===== src/rtl/fifo_rd_arbiter_if.sv =====
// Read-side bundle shared by the byte FIFO, fifo_rd_arbiter and the downstream consumers.
interface fifo_rd_arbiter_if #(
  parameter int NUM_REQ = 4,
  parameter int DATA_W  = 8
);
  logic               fifoEmpty;
  logic [DATA_W-1:0]  dout;
  logic               rdEn;
  logic [NUM_REQ-1:0] req;
  logic [NUM_REQ-1:0] gnt;
  logic [DATA_W-1:0]  rd_data;
  logic [NUM_REQ-1:0] rd_valid;
  logic               busy;

  modport master (
    input  fifoEmpty, dout, req,
    output rdEn, gnt, rd_data, rd_valid, busy
  );

  modport slave (
    output fifoEmpty, dout, req,
    input  rdEn, gnt, rd_data, rd_valid, busy
  );
endinterface


===== src/rtl/fifo_rd_arbiter.sv =====
// Round-robin arbiter sharing one FIFO read port among NUM_REQ byte consumers in bounded bursts.
// Optional FIFO_RD_ARB_STATS_EN adds a 16-bit wrapping pop counter output (pop_count).
module fifo_rd_arbiter #(
  parameter int NUM_REQ   = 4,
  parameter int DATA_W    = 8,
  parameter int MAX_BURST = 4
) (
  input  logic              rdClk,
  input  logic              rst,
`ifdef FIFO_RD_ARB_STATS_EN
  output logic [15:0]       pop_count,
`endif
  fifo_rd_arbiter_if.master bus
);

  localparam int PTR_W = (NUM_REQ > 1) ? $clog2(NUM_REQ) : 1;
  localparam int CNT_W = $clog2(MAX_BURST + 1);

  typedef enum logic [1:0] {IDLE, READ, DRAIN} state_t;

  state_t             state;
  state_t             state_next;
  logic [PTR_W-1:0]   owner;
  logic [PTR_W-1:0]   rr_ptr;
  logic [PTR_W-1:0]   pick_idx;
  logic [PTR_W-1:0]   cand_idx;
  int                 cand_sum;
  logic               pick_found;
  logic               grant_load;
  logic               release_owner;
  logic [NUM_REQ-1:0] gnt_q;
  logic [CNT_W-1:0]   cnt;
  logic               rd_en;
  logic               pop_d1;
  logic [DATA_W-1:0]  rd_data_q;
  logic [NUM_REQ-1:0] rd_valid_q;

  // Cyclic search for the first requester at or after rr_ptr.
  always_comb begin
    pick_found = 1'b0;
    pick_idx   = rr_ptr;
    cand_sum   = 0;
    cand_idx   = '0;
    for (int i = 0; i < NUM_REQ; i++) begin
      cand_sum = int'(rr_ptr) + i;
      if (cand_sum >= NUM_REQ) cand_sum = cand_sum - NUM_REQ;
      cand_idx = PTR_W'(cand_sum);
      if (!pick_found && bus.req[cand_idx]) begin
        pick_found = 1'b1;
        pick_idx   = cand_idx;
      end
    end
  end

  always_ff @(posedge rdClk or posedge rst) begin
    if (rst) state <= IDLE;
    else     state <= state_next;
  end

  // NOTE: every signal driven here gets a default before the case, so no path leaves one unassigned and no latch is inferred.
  always_comb begin
    state_next    = state;
    rd_en         = 1'b0;
    grant_load    = 1'b0;
    release_owner = 1'b0;
    case (state)
      IDLE: begin
        if (pick_found) begin
          grant_load = 1'b1;
          state_next = READ;
        end
      end
      READ: begin
        rd_en = !bus.fifoEmpty && bus.req[owner] && (cnt < CNT_W'(MAX_BURST));
        // An empty FIFO only stalls the owner; the burst ends on a full count or a dropped request.
        if (!bus.req[owner] || (rd_en && cnt == CNT_W'(MAX_BURST - 1)))
          state_next = DRAIN;
      end
      DRAIN: begin
        if (!pop_d1) begin
          release_owner = 1'b1;
          state_next    = IDLE;
        end
      end
      default: state_next = IDLE;
    endcase
  end

  // NOTE: non-blocking assignments on all registered state so every flop samples pre-edge values regardless of block order.
  always_ff @(posedge rdClk or posedge rst) begin
    if (rst) begin
      owner      <= '0;
      rr_ptr     <= '0;
      gnt_q      <= '0;
      cnt        <= '0;
      pop_d1     <= 1'b0;
      rd_data_q  <= '0;
      rd_valid_q <= '0;
    end else begin
      pop_d1     <= rd_en;
      // owner is frozen while pops are in flight, so it still names the consumer that popped this byte.
      rd_valid_q <= pop_d1 ? (NUM_REQ'(1) << owner) : '0;
      if (pop_d1) rd_data_q <= bus.dout;

      if (grant_load) begin
        owner <= pick_idx;
        gnt_q <= NUM_REQ'(1) << pick_idx;
        cnt   <= '0;
      end else if (rd_en) begin
        cnt <= cnt + 1'b1;
      end

      if (release_owner) begin
        gnt_q  <= '0;
        rr_ptr <= (owner == PTR_W'(NUM_REQ - 1)) ? '0 : owner + 1'b1;
      end
    end
  end

`ifdef FIFO_RD_ARB_STATS_EN
  always_ff @(posedge rdClk or posedge rst) begin
    if (rst)        pop_count <= '0;
    else if (rd_en) pop_count <= pop_count + 16'd1;
  end
`endif

  assign bus.rdEn     = rd_en;
  assign bus.gnt      = gnt_q;
  assign bus.rd_data  = rd_data_q;
  assign bus.rd_valid = rd_valid_q;
  assign bus.busy     = (state != IDLE);

endmodule


===== src/flat_wrapper.sv =====
// flat-port wrapper written by rule: the top's interface ports become plain ports
module fifo_rd_arbiter_flat 
#(
  parameter int NUM_REQ   = 4,
  parameter int DATA_W    = 8,
  parameter int MAX_BURST = 4
)
  (rdClk, rst, bus_fifoEmpty, bus_dout, bus_req, bus_rdEn, bus_gnt, bus_rd_data, bus_rd_valid, bus_busy);
  fifo_rd_arbiter_if #(.NUM_REQ(NUM_REQ), .DATA_W(DATA_W)) bus_i ();
  input  logic rdClk;
  input  logic rst;
  input wire logic [$bits(bus_i.fifoEmpty)-1:0] bus_fifoEmpty;
  input wire logic [$bits(bus_i.dout)-1:0] bus_dout;
  input wire logic [$bits(bus_i.req)-1:0] bus_req;
  output wire logic [$bits(bus_i.rdEn)-1:0] bus_rdEn;
  output wire logic [$bits(bus_i.gnt)-1:0] bus_gnt;
  output wire logic [$bits(bus_i.rd_data)-1:0] bus_rd_data;
  output wire logic [$bits(bus_i.rd_valid)-1:0] bus_rd_valid;
  output wire logic [$bits(bus_i.busy)-1:0] bus_busy;
  assign bus_i.fifoEmpty = bus_fifoEmpty;
  assign bus_i.dout = bus_dout;
  assign bus_i.req = bus_req;
  assign bus_rdEn = bus_i.rdEn;
  assign bus_gnt = bus_i.gnt;
  assign bus_rd_data = bus_i.rd_data;
  assign bus_rd_valid = bus_i.rd_valid;
  assign bus_busy = bus_i.busy;
  fifo_rd_arbiter #(.NUM_REQ(NUM_REQ), .DATA_W(DATA_W), .MAX_BURST(MAX_BURST)) u_core (.rdClk(rdClk), .rst(rst), .bus(bus_i));
endmodule

===== config.mk =====
export PLATFORM = asap7
export DESIGN_NAME = fifo_rd_arbiter_flat
export DESIGN_NICKNAME = d
export VERILOG_FILES = /design/src/rtl/fifo_rd_arbiter_if.sv /design/src/rtl/fifo_rd_arbiter.sv /design/src/flat_wrapper.sv
export SDC_FILE = /design/constraint.sdc
export NUM_CORES = 1
export LEC_CHECK = 0
export BUFFER_PORTS_ARGS = -buffer_cell BUFx2_ASAP7_75t_R
export CORE_ASPECT_RATIO = 1.1
export CORE_MARGIN = 1.2
export CORE_UTILIZATION = 53
export CORNER = TC
export DETAILED_ROUTE_END_ITERATION = 10
export PLACE_DENSITY = 0.8
export SLEW_MARGIN = 20
export SYNTH_ARGS = -nofsm -noshare
export SYNTH_HDL_FRONTEND = slang
export SYNTH_SLANG_ARGS = --single-unit
export TNS_END_PERCENT = 1

===== constraint.sdc =====
# times in ps, capacitances in fF
create_clock -name rdClk -period 350 [get_ports rdClk]
set_input_delay 52.5 -clock rdClk [delete_from_list [all_inputs] [get_ports rdClk]]
set_output_delay 52.5 -clock rdClk [all_outputs]
set_load 5 [all_outputs]

* Word level (Yosys, flattened, before mapping)
Cells that the tools add are included.
Word-level totals: register bits 26, output and inout port bits 18, word-level logic and storage cells 90
Operators by class: add/sub/neg operators 9, order comparisons 10, equality and inequality tests 7, shift-type cells 2, muxes and demuxes 37, reductions and logical operators 17
Operators with widths (count):
- 2-to-1 mux 2 bit | 12
- < comparator 2 x 3 -> 1 bit, second input constant | 5
- 2-to-1 mux 1 bit | 14
- 2-to-1 mux 4 bit | 3
- binary-select mux 1 bit (select 2 bit) | 5
- greater-or-equal comparator 3 bit, second input constant | 3
- left shift 1 x 2 -> 4 bit, first input constant | 2
- subtractor 2 x 1 -> 2 bit, second input constant | 4
- adder 2 x 2 -> 3 bit, second input constant | 2
- logical AND 1 bit | 6
- 2-to-1 mux 3 bit | 2
- one-hot mux 2 bit (3 select lines) | 1
- nonzero test 2 bit | 3
- logical NOT 1 bit | 5
- equality test 2 bit, second input constant | 2
- inequality test 2 x 1 -> 1 bit, second input constant | 2
- adder 2 x 1 -> 3 bit, second input constant | 1
- adder 3 x 1 -> 3 bit, second input constant | 1
- equality test 3 x 2 -> 1 bit, second input constant | 1
- greater-or-equal comparator 2 x 3 -> 1 bit, second input constant | 1
- < comparator 3 bit, second input constant | 1
- AND reduction 3 bit | 1
- adder 2 x 1 -> 2 bit, second input constant | 1
- equality test 2 x 1 -> 1 bit, second input constant | 1
- other kinds (3) | 3

* Longest topological paths before layout
Gate-level depths: netlist of run 1.
word-level depth 18, gate-level depth with buffers 6, gate-level depth less buffers 5

* Least setup slack after synthesis of run 1
No wires, ideal clock.
path type register to register, from register u_core.rr_ptr[1], to register u_core.cnt[0], setup time 18.9 ps, arrival 236.3 ps, slack 94.8 ps, cell stages (with the launch flop) 7, clock period less this slack 255.2 ps, cell sequence DFFASRHQNx1 BUFx12f INVx2 AND3x1 AO211x2 AND3x1 OA21x2
Between the ends: word-level cells in the longest chain between the ends 17, elaborated cells between the ends (all ways) 37, classes of those cells add/sub (7); order compare (4); mux (19); reduce/logical (7)
RTL lines:
- from (decl) | RTL line fifo_rd_arbiter.sv:24 | logic [PTR_W-1:0] rr_ptr;
- from (signal assigned) | RTL line fifo_rd_arbiter.sv:115 | rr_ptr <= (owner == PTR_W'(NUM_REQ - 1)) ? '0 : owner + 1'b1;
- branches (longest 13 deep; another with adder 2 x 1 -> 3 bit)
- 2-to-1 mux 1 bit * | RTL line fifo_rd_arbiter.sv:48 | if (!pick_found && bus.req[cand_idx]) begin
- 2-to-1 mux 1 bit * | RTL line fifo_rd_arbiter.sv:68 | if (pick_found) begin
- 2-to-1 mux 1 bit * | RTL line fifo_rd_arbiter.sv:66 | case (state)
- 2-to-1 mux 3 bit / nonzero test 2 bit (equally long branches)
- to (signal assigned) | RTL line fifo_rd_arbiter.sv:110 | cnt <= cnt + 1'b1;
- to (decl) | RTL line fifo_rd_arbiter.sv:32 | logic [CNT_W-1:0] cnt;
Every way passes the cells marked *. The select of a mux whose other input is x is not followed. A chain may end at the register's enable or synchronous reset.

* Worst setup path in the final report of run 1
from register u_core.owner[1], to output bus_rdEn
Between the ends: word-level cells in the longest chain between the ends 5
RTL lines:
- from (decl) | RTL line fifo_rd_arbiter.sv:23 | logic [PTR_W-1:0] owner;
- from (signal assigned) | RTL line fifo_rd_arbiter.sv:106 | owner <= pick_idx;
- binary-select mux 1 bit (select 2 bit) | RTL line fifo_rd_arbiter.sv:74 | rd_en = !bus.fifoEmpty && bus.req[owner] && (cnt < CNT_W'(MAX_BURST));
- 2-to-1 mux 1 bit (implied by the code) | RTL line fifo_rd_arbiter.sv:74
- logical AND 1 bit (2 in series) | RTL line fifo_rd_arbiter.sv:74
- 2-to-1 mux 1 bit | RTL line fifo_rd_arbiter.sv:66
- to (decl) | RTL line flat_wrapper.sv:15 | output wire logic [$bits(bus_i.rdEn)-1:0] bus_rdEn;
Every way passes these cells. The select of a mux whose other input is x is not followed.

==> reports/metrics.csv, run 1 <==
stage,metric,value,unit
outcome,status,"finished, final reports clean",
grt,vias in the first global route,1568,
sta,relative slew slack,33.6,%
setup_path,Reg2Reg Depth,5,
floorplan,Die Height,9.29,um
yosys,Main synth FF type,DFFASRHQNx1,
power_and_ir_drop,Leak,17.4,nW
clock_tree,CTS max path bufs,2,
drt,Routed WL,408,um
job,maxcap violations,0,
sta,# setup viols final,0,
floorplan,initial core utilization,56.8,%
yosys,register area share after synthesis,43.1,%
finish,share of cells above drive strength 1,40.6,%
setup_path,r2r setup slk,61,ps
clock_tree,# resized after CTS,0,
drt,WL M3,202,um
drt,routed wl M4,40,um
sta,final hold violation count,0,
clock_tree,CTS tree,built,
sta,fmax,3020,MHz
yosys,share of synthesized registers carrying an async set or reset,100,%
yosys,synthesized instance count,161,
grt,global route overflow,0,
grt,Total GRT Usage,6.43,%
clock_tree,total CTS buffers,3,
finish,layout net count,235,
setup_path,maximum fanout along the worst path,6,
drt,initial DRC count,22,
floorplan,die width,8.66,um
sta,unrepaired setup endpoints after global routing,false,
yosys,Post-Syn Area,22.9,sq um
place,gpl congestion,0.504,
setup_path,critical path required time,298,ps
setup_path,type of the worst setup path,reg2out,
finish,footprint of the multi-input gates,10.3,sq um
drt,via count,1636,
clock_tree,clk sinks,26,
power_and_ir_drop,peak supply drop,3200,uV
drt,DRT M2 WL,139,um
finish,ANT cells,0,
grt,first-pass GRT wire length,695,um
floorplan,Core Area,40.2,sq um
clock_tree,CTS root buf,BUFx2,
drt,Routed Antenna Nets,0,
yosys,syn avg cell area,0.142,sq um
floorplan,Row Count,24,
yosys,Yosys cell types,34,
sta,Total Neg Setup Slack,0,ps
finish,Reg area,9.86,sq um
grt,pin count of the biggest net entering global routing,27,
place,I/O Buffers,32,
setup_path,Startpoint Class,flop,
yosys,Ys Warns,1,
clock_tree,H-Tree Level Count,1,
sta,final hold slack,11.6,ps
hold_path,hold depth,2,
setup_path,CP Capture Type,output pin,
yosys,number of synthesized register bits,26,
drt,DRT Pass-1 Iters,2,
setup_path,critical path arrival,279,ps
drt,via/cell ratio,6.13,
finish,FILL cells,226,
floorplan,DIE AREA,80.5,sq um
sta,Worst Tran Pin Value,212,ps
sta,"Period Utilization, post-route",94.7,%
drt,Wirelength per Cell,1.53,um
power_and_ir_drop,Power Density,17600,nW/um^2
clock_tree,register clock-pin slew on the reported worst setup and hold paths,45,ps
finish,synth-to-layout area growth,19.2,%
floorplan,Top Ports,33,
sta,skew final,5.20,ps
clock_tree,Clock Latency Late Sink,51,ps
drt,drt drc,0,
sta,Max Slew Vio Count,0,
sta,post-route minimum period,331,ps
hold_path,worst min path class,in2reg,
place,Post-DP HPWL,321,um
-- cell usage after synthesis, drive strengths merged (2+ instances only) --
library cell,count,area (sq um)
NOR2,3,0.262
AO21,12,1.08
NAND2,10,1.05
INV,32,1.47
AO22,5,0.656
OA211,8,0.933
AOI22,4,0.583
OA21,11,1.12
NOR3,2,0.321
OR4,3,0.306
DFFASRHQN,26,9.86
AND3,11,0.962
BUF,9,1.24
OR3,4,0.365
AND2,11,0.962
-- final cells by class --
type	count	area share [%]
clock buffers	3	0.802
flip-flops and latches	26	36.1
multi-input cells	93	37.6
repair buffers	38	10.5
well taps	48	5.13
tie cells	26	4.17
inverters	32	5.40
clock inverters	1	0.267
-- logic make-up (layout without fill, tap and decap cells) --
logic type	Yosys count	count (layout)	share of synthesized area, %
buffers and inverters	41	74	11.9
and+or+nand+nor	45	45	19.0
other	1	26	0.191
DFF	26	26	43.1
AOI/OAI and AO/OA	46	46	24.4
xor gates and xnor gates	2	2	1.47
-- state kept, by name, summed over array words and instances (netlist names) --
name,count
u_core.rr_ptr,2
u_core.bus.rd_data,8
u_core.state,2
u_core.owner,2
u_core.bus.rd_valid,4
u_core.bus.gnt,4
u_core.pop_d1,1
u_core.cnt,3
-- worst paths after layout --
kind / to / start
worst min-delay path: u_core.bus.rd_data[5]$_DFFE_PP0P_ / bus_dout[5]
worst max-delay path: bus_rdEn / u_core.owner[1]$_DFFE_PP0P_
min in group asynchronous: u_core.cnt[1]$_DFFE_PP0P_ / rst
max in group asynchronous: u_core.bus.gnt[0]$_DFFE_PP0P_ / rst
worst min register to register: u_core.bus.rd_valid[1]$_DFF_PP0_ / u_core.owner[0]$_DFFE_PP0P_
worst max register to register: u_core.cnt[0]$_DFFE_PP0P_ / u_core.rr_ptr[1]$_DFFE_PP0P_
-- critical path, stage by stage, from the launching register on --
cell and delay, ps:
DFFASRHQNx1 84, NAND2x1 13, OA211x2 39, NOR2x1 20, AND4x2 41, BUFx2 30
-- cell usage in the layout, fill, tap and decap left out, types with 5 or more instances in the layout --
cell type / count
BUFx2: 35
AO21x1: 10
AND3x1: 11
INVx1: 28
NAND2x1: 7
AO22x1: 5
AND2x2: 11
DFFASRHQNx1: 26
OA21x2: 11
TIEHIx1: 26
BUFx3: 6
OA211x2: 8
-- per-stage QoR --
stage                     total power [mW]  instance area, sq um  utilization (%)  setup slack, ps  cells
final                                0.480                  27.3             67.8             18.7    267
after global routing                 0.499                  27.3             67.8             5.54    267
after CTS                            0.471                  26.9             66.9            0.413    263
after detailed placement             0.436                  26.6             66.2             67.0    259
after global placement               0.432                  26.6             66.2             71.3    259
after floorplan                      0.401                  24.0                -             94.8    186
-- what timing repair did --
| item | 4_1_cts | 5_1_grt |
|---|---|---|
| setup buffers | 0 | 4 |
| hold buffers | 0 | 0 |
| setup endpoints to repair | 0 | 1 |
| hold endpoints to repair | 0 | 0 |
-- routing by layer --
metal  share of wire, %  track usage [%]
M3                   50             13.3
M6                    0                0
M2                   34             13.0
M4                  9.8             1.80
M5                  6.4             3.13
M7                    0                0
-- power by group --
| part | leakage, nW | total [mW] | internal [mW] | switching, mW |
|---|---|---|---|---|
| logic | 12.9 | 0.293 | 0.140 | 0.153 |
| clock network | 0.281 | 0.0371 | 0.0102 | 0.0269 |
| registers | 4.19 | 0.150 | 0.120 | 0.0301 |
| total | 17.4 | 0.480 | 0.270 | 0.210 |
Note: power is estimated with default switching activity, not from simulation.
==> run 2, diff against run 1 <==
==> constraint.sdc (replaced) <==
# times in ps, capacitances in fF
create_clock -name rdClk -period 350 [get_ports rdClk]
set_input_delay 52.5 -clock rdClk [delete_from_list [all_inputs] [get_ports rdClk]]
set_output_delay 52.5 -clock rdClk [all_outputs]
set_load 10 [all_outputs]
==> run 2 against run 1 <==
  * Critical path depth stayed put
  * Combinational power grew 13%
  * Global-route usage decreased by 0.13 points
  * Setup slack got worse by 9.5 ps
  * Largest cell class unchanged
==> reports/metrics.csv, run 2 (same netlist as run 1, synthesis figures left out) <==
stage,metric,value,unit,change
finish,"most common cell after layout, fill and taps aside",BUFx2,,unchanged
power_and_ir_drop,Sequential Power Share,29.0,%,was 31.3%
sta,Total Neg Setup Slack,0,ps,unchanged
setup_path,Reg2Reg Depth,5,,unchanged
sta,Worst Tran Pin Value,213,ps,was 212 ps
floorplan,Top Ports,33,,unchanged
sta,final hold slack,12.6,ps,was 11.6 ps
place,Post-DP HPWL,321,um,about the same
setup_path,critical path required time,298,ps,about the same
grt,pin count of the biggest net entering global routing,27,,unchanged
power_and_ir_drop,P_sw,251,uW,was 210 uW
clock_tree,total CTS buffers,3,,unchanged
power_and_ir_drop,peak supply drop,3540,uV,was 3200 uV
hold_path,Hold Crit Start,bus_dout[6],,was bus_dout[5]
power_and_ir_drop,Clock Power Share,7.1,%,was 7.7%
clock_tree,H-Tree Level Count,1,,unchanged
sta,post-route minimum period,341,ps,was 331 ps
floorplan,Core Area,40.2,sq um,unchanged
clock_tree,cts hold-fix bufs,0,,unchanged
power_and_ir_drop,Power Density,19100,nW/um^2,was 17600 nW/um^2
finish,synth-to-layout area growth,18.5,%,was 19.2%
finish,post-route insts no fill,265,,was 267
drt,WL M3,210,um,was 202 um
hold_path,Worst Hold End,u_core.bus.rd_data[6]$_DFFE_PP0P_,,was u_core.bus.rd_data[5]$_DFFE_PP0P_
sta,Max Slew Vio Count,0,,unchanged
clock_tree,Clock Latency Late Sink,51,ps,about the same
grt,global route overflow,0,,unchanged
sta,final hold violation count,0,,unchanged
setup_path,CP cell instances,NAND2x1 > OA211x2 > NOR2x1 > AND4x2 > BUFx2,,unchanged
sta,# setup viols final,0,,unchanged
clock_tree,# resized after CTS,0,,unchanged
setup_path,Startpoint Class,flop,,unchanged
power_and_ir_drop,Leak,17.1,nW,was 17.4 nW
drt,DRT M2 WL,153,um,was 139 um
drt,Wirelength per Cell,1.54,um,was 1.53 um
drt,Routed WL,407,um,was 408 um
finish,ANT cells,0,,unchanged
power_and_ir_drop,Net Sw Frac,48.5,%,was 43.7%
sta,"Period Utilization, post-route",97.4,%,was 94.7%
finish,layout net count,233,,was 235
place,gpl congestion,0.493,,was 0.504
drt,via count,1644,,was 1636
job,maxcap violations,0,,unchanged
floorplan,DIE AREA,80.5,sq um,unchanged
setup_path,type of the worst setup path,reg2out,,unchanged
drt,via/cell ratio,6.20,,was 6.13
sta,fmax,2930,MHz,was 3020 MHz
drt,drt drc,0,,unchanged
clock_tree,post-CTS setup repair buffer count,2,,was 0
setup_path,critical path arrival,288,ps,was 279 ps
floorplan,Row Count,24,,unchanged
finish,Largest register FFs,8,,unchanged
drt,Routed Antenna Nets,0,,unchanged
setup_path,CP max stage cell,DFFASRHQNx1,,unchanged
drt,initial DRC count,34,,was 22
sta,unrepaired setup endpoints after global routing,false,,unchanged
clock_tree,CTS tree,built,,unchanged
floorplan,die width,8.66,um,unchanged
setup_path,worst r2r dst,u_core.cnt[0]$_DFFE_PP0P_,,unchanged
grt,first-pass GRT wire length,685,um,was 695 um
sta,final worst setup slack,9.20,ps,was 18.7 ps
setup_path,Worst path max stage delay,83,ps,was 84 ps
finish,post-layout util,67.4,%,was 67.8%
grt,Total GRT Usage,6.30,%,was 6.43%
floorplan,Die Height,9.29,um,unchanged
power_and_ir_drop,combinational group share of total power,63.9,%,was 61.0%
place,I/O Buffers,32,,unchanged
setup_path,R2R Path Start,u_core.rr_ptr[1]$_DFFE_PP0P_,,unchanged
clock_tree,CTS root buf,BUFx2,,unchanged
setup_path,r2r setup slk,60,ps,was 61 ps
hold_path,worst min path class,in2reg,,unchanged
hold_path,hold depth,2,,unchanged
clock_tree,clk sinks,26,,unchanged
grt,vias in the first global route,1564,,was 1568
setup_path,maximum fanout along the worst path,5,,was 6
finish,share of cells above drive strength 1,40.1,%,was 40.6%
sta,relative slew slack,33.4,%,was 33.6%
drt,DRT Pass-1 Iters,3,,was 2
place,placed cells,259,,unchanged
floorplan,initial core utilization,56.8,%,unchanged
place,Place WS,56.0,ps,was 67.0 ps
drt,routed wl M4,23,um,was 40 um
clock_tree,register clock-pin slew on the reported worst setup and hold paths,45,ps,about the same
outcome,status,"finished, final reports clean",,unchanged
finish,FILL cells,212,,was 226
setup_path,CP Capture Type,output pin,,unchanged
finish,most frequent cells in the layout,"BUFx2, INVx1, DFFASRHQNx1, TIEHIx1",,unchanged
clock_tree,CTS max path bufs,2,,unchanged
sta,skew final,5.32,ps,was 5.20 ps
power_and_ir_drop,Pint,266,uW,was 270 uW
[run 2: cell count changes in the layout (fill, tap and decap cells not counted), sizes merged]
cell	before	now
BUF	41	39
[run 2: area by class of cell]
| class | instances | area, sq um | area share [%] |
|---|---|---|---|
| timing repair buffer | 36 | 2.68 | 9.90 |
| sequential | 26 | 9.86 | 36.4 |
| clock inverter | 1 | 0.0729 | 0.269 |
| tie | 26 | 1.14 | 4.20 |
| inverter | 32 | 1.47 | 5.43 |
| multi-input combinational | 93 | 10.3 | 37.9 |
| tap | 48 | 1.40 | 5.16 |
| clock buffer | 3 | 0.219 | 0.807 |
[run 2: stage by stage]
step	area [sq um]	power, mW
final	27.1	0.517
after global routing	27.1	0.535
after CTS	27.1	0.519
after detailed placement	26.6	0.479
after global placement	26.6	0.473
after floorplan	24.0	0.444
[run 2: routing by layer]
metal | GRT usage, % | vias to the layer above | part of all wire, %
M1 | - | 622 | -
M2 | 12.9 | 926 | 38
M3 | 13.6 | 75 | 52
M4 | 1.80 | 21 | 5.7
M5 | 2.09 | 0 | 4.9
M6 | 0 | 0 | 0
M7 | 0 | - | 0
[run 2: power groups by stage]
| stage | Sequential [mW] | Combinational (mW) | Clock [mW] |
|---|---|---|---|
| 4_1_cts | 0.150 | 0.331 | 0.0373 |
| 3_3_place_gp | 0.156 | 0.317 | 0 |
| 5_1_grt | 0.152 | 0.344 | 0.0391 |
| 2_1_floorplan | 0.140 | 0.303 | 0 |
| 6_report | 0.150 | 0.331 | 0.0367 |
| 3_5_place_dp | 0.157 | 0.322 | 0 |
[run 2: worst max path at each step]
stage / from / to / depth (start not counted)
after global routing: u_core.owner[1]$_DFFE_PP0P_ / bus_rdEn / 5
after detailed placement: u_core.owner[0]$_DFFE_PP0P_ / bus_rdEn / 5
after global placement: u_core.owner[0]$_DFFE_PP0P_ / bus_rdEn / 5
final: u_core.owner[1]$_DFFE_PP0P_ / bus_rdEn / 5
after floorplan: u_core.owner[0]$_DFFE_PP0P_ / bus_rdEn / 4
after CTS: u_core.owner[1]$_DFFE_PP0P_ / bus_rdEn / 5
[run 2: critical path, delay by kind of cell (launching register included)]
kind                   cells  cell delay [ps]
and+or+nand+nor            3               74
DFF                        1               83
buffers and inverters      1               40
AOI/OAI and AO/OA          1               39
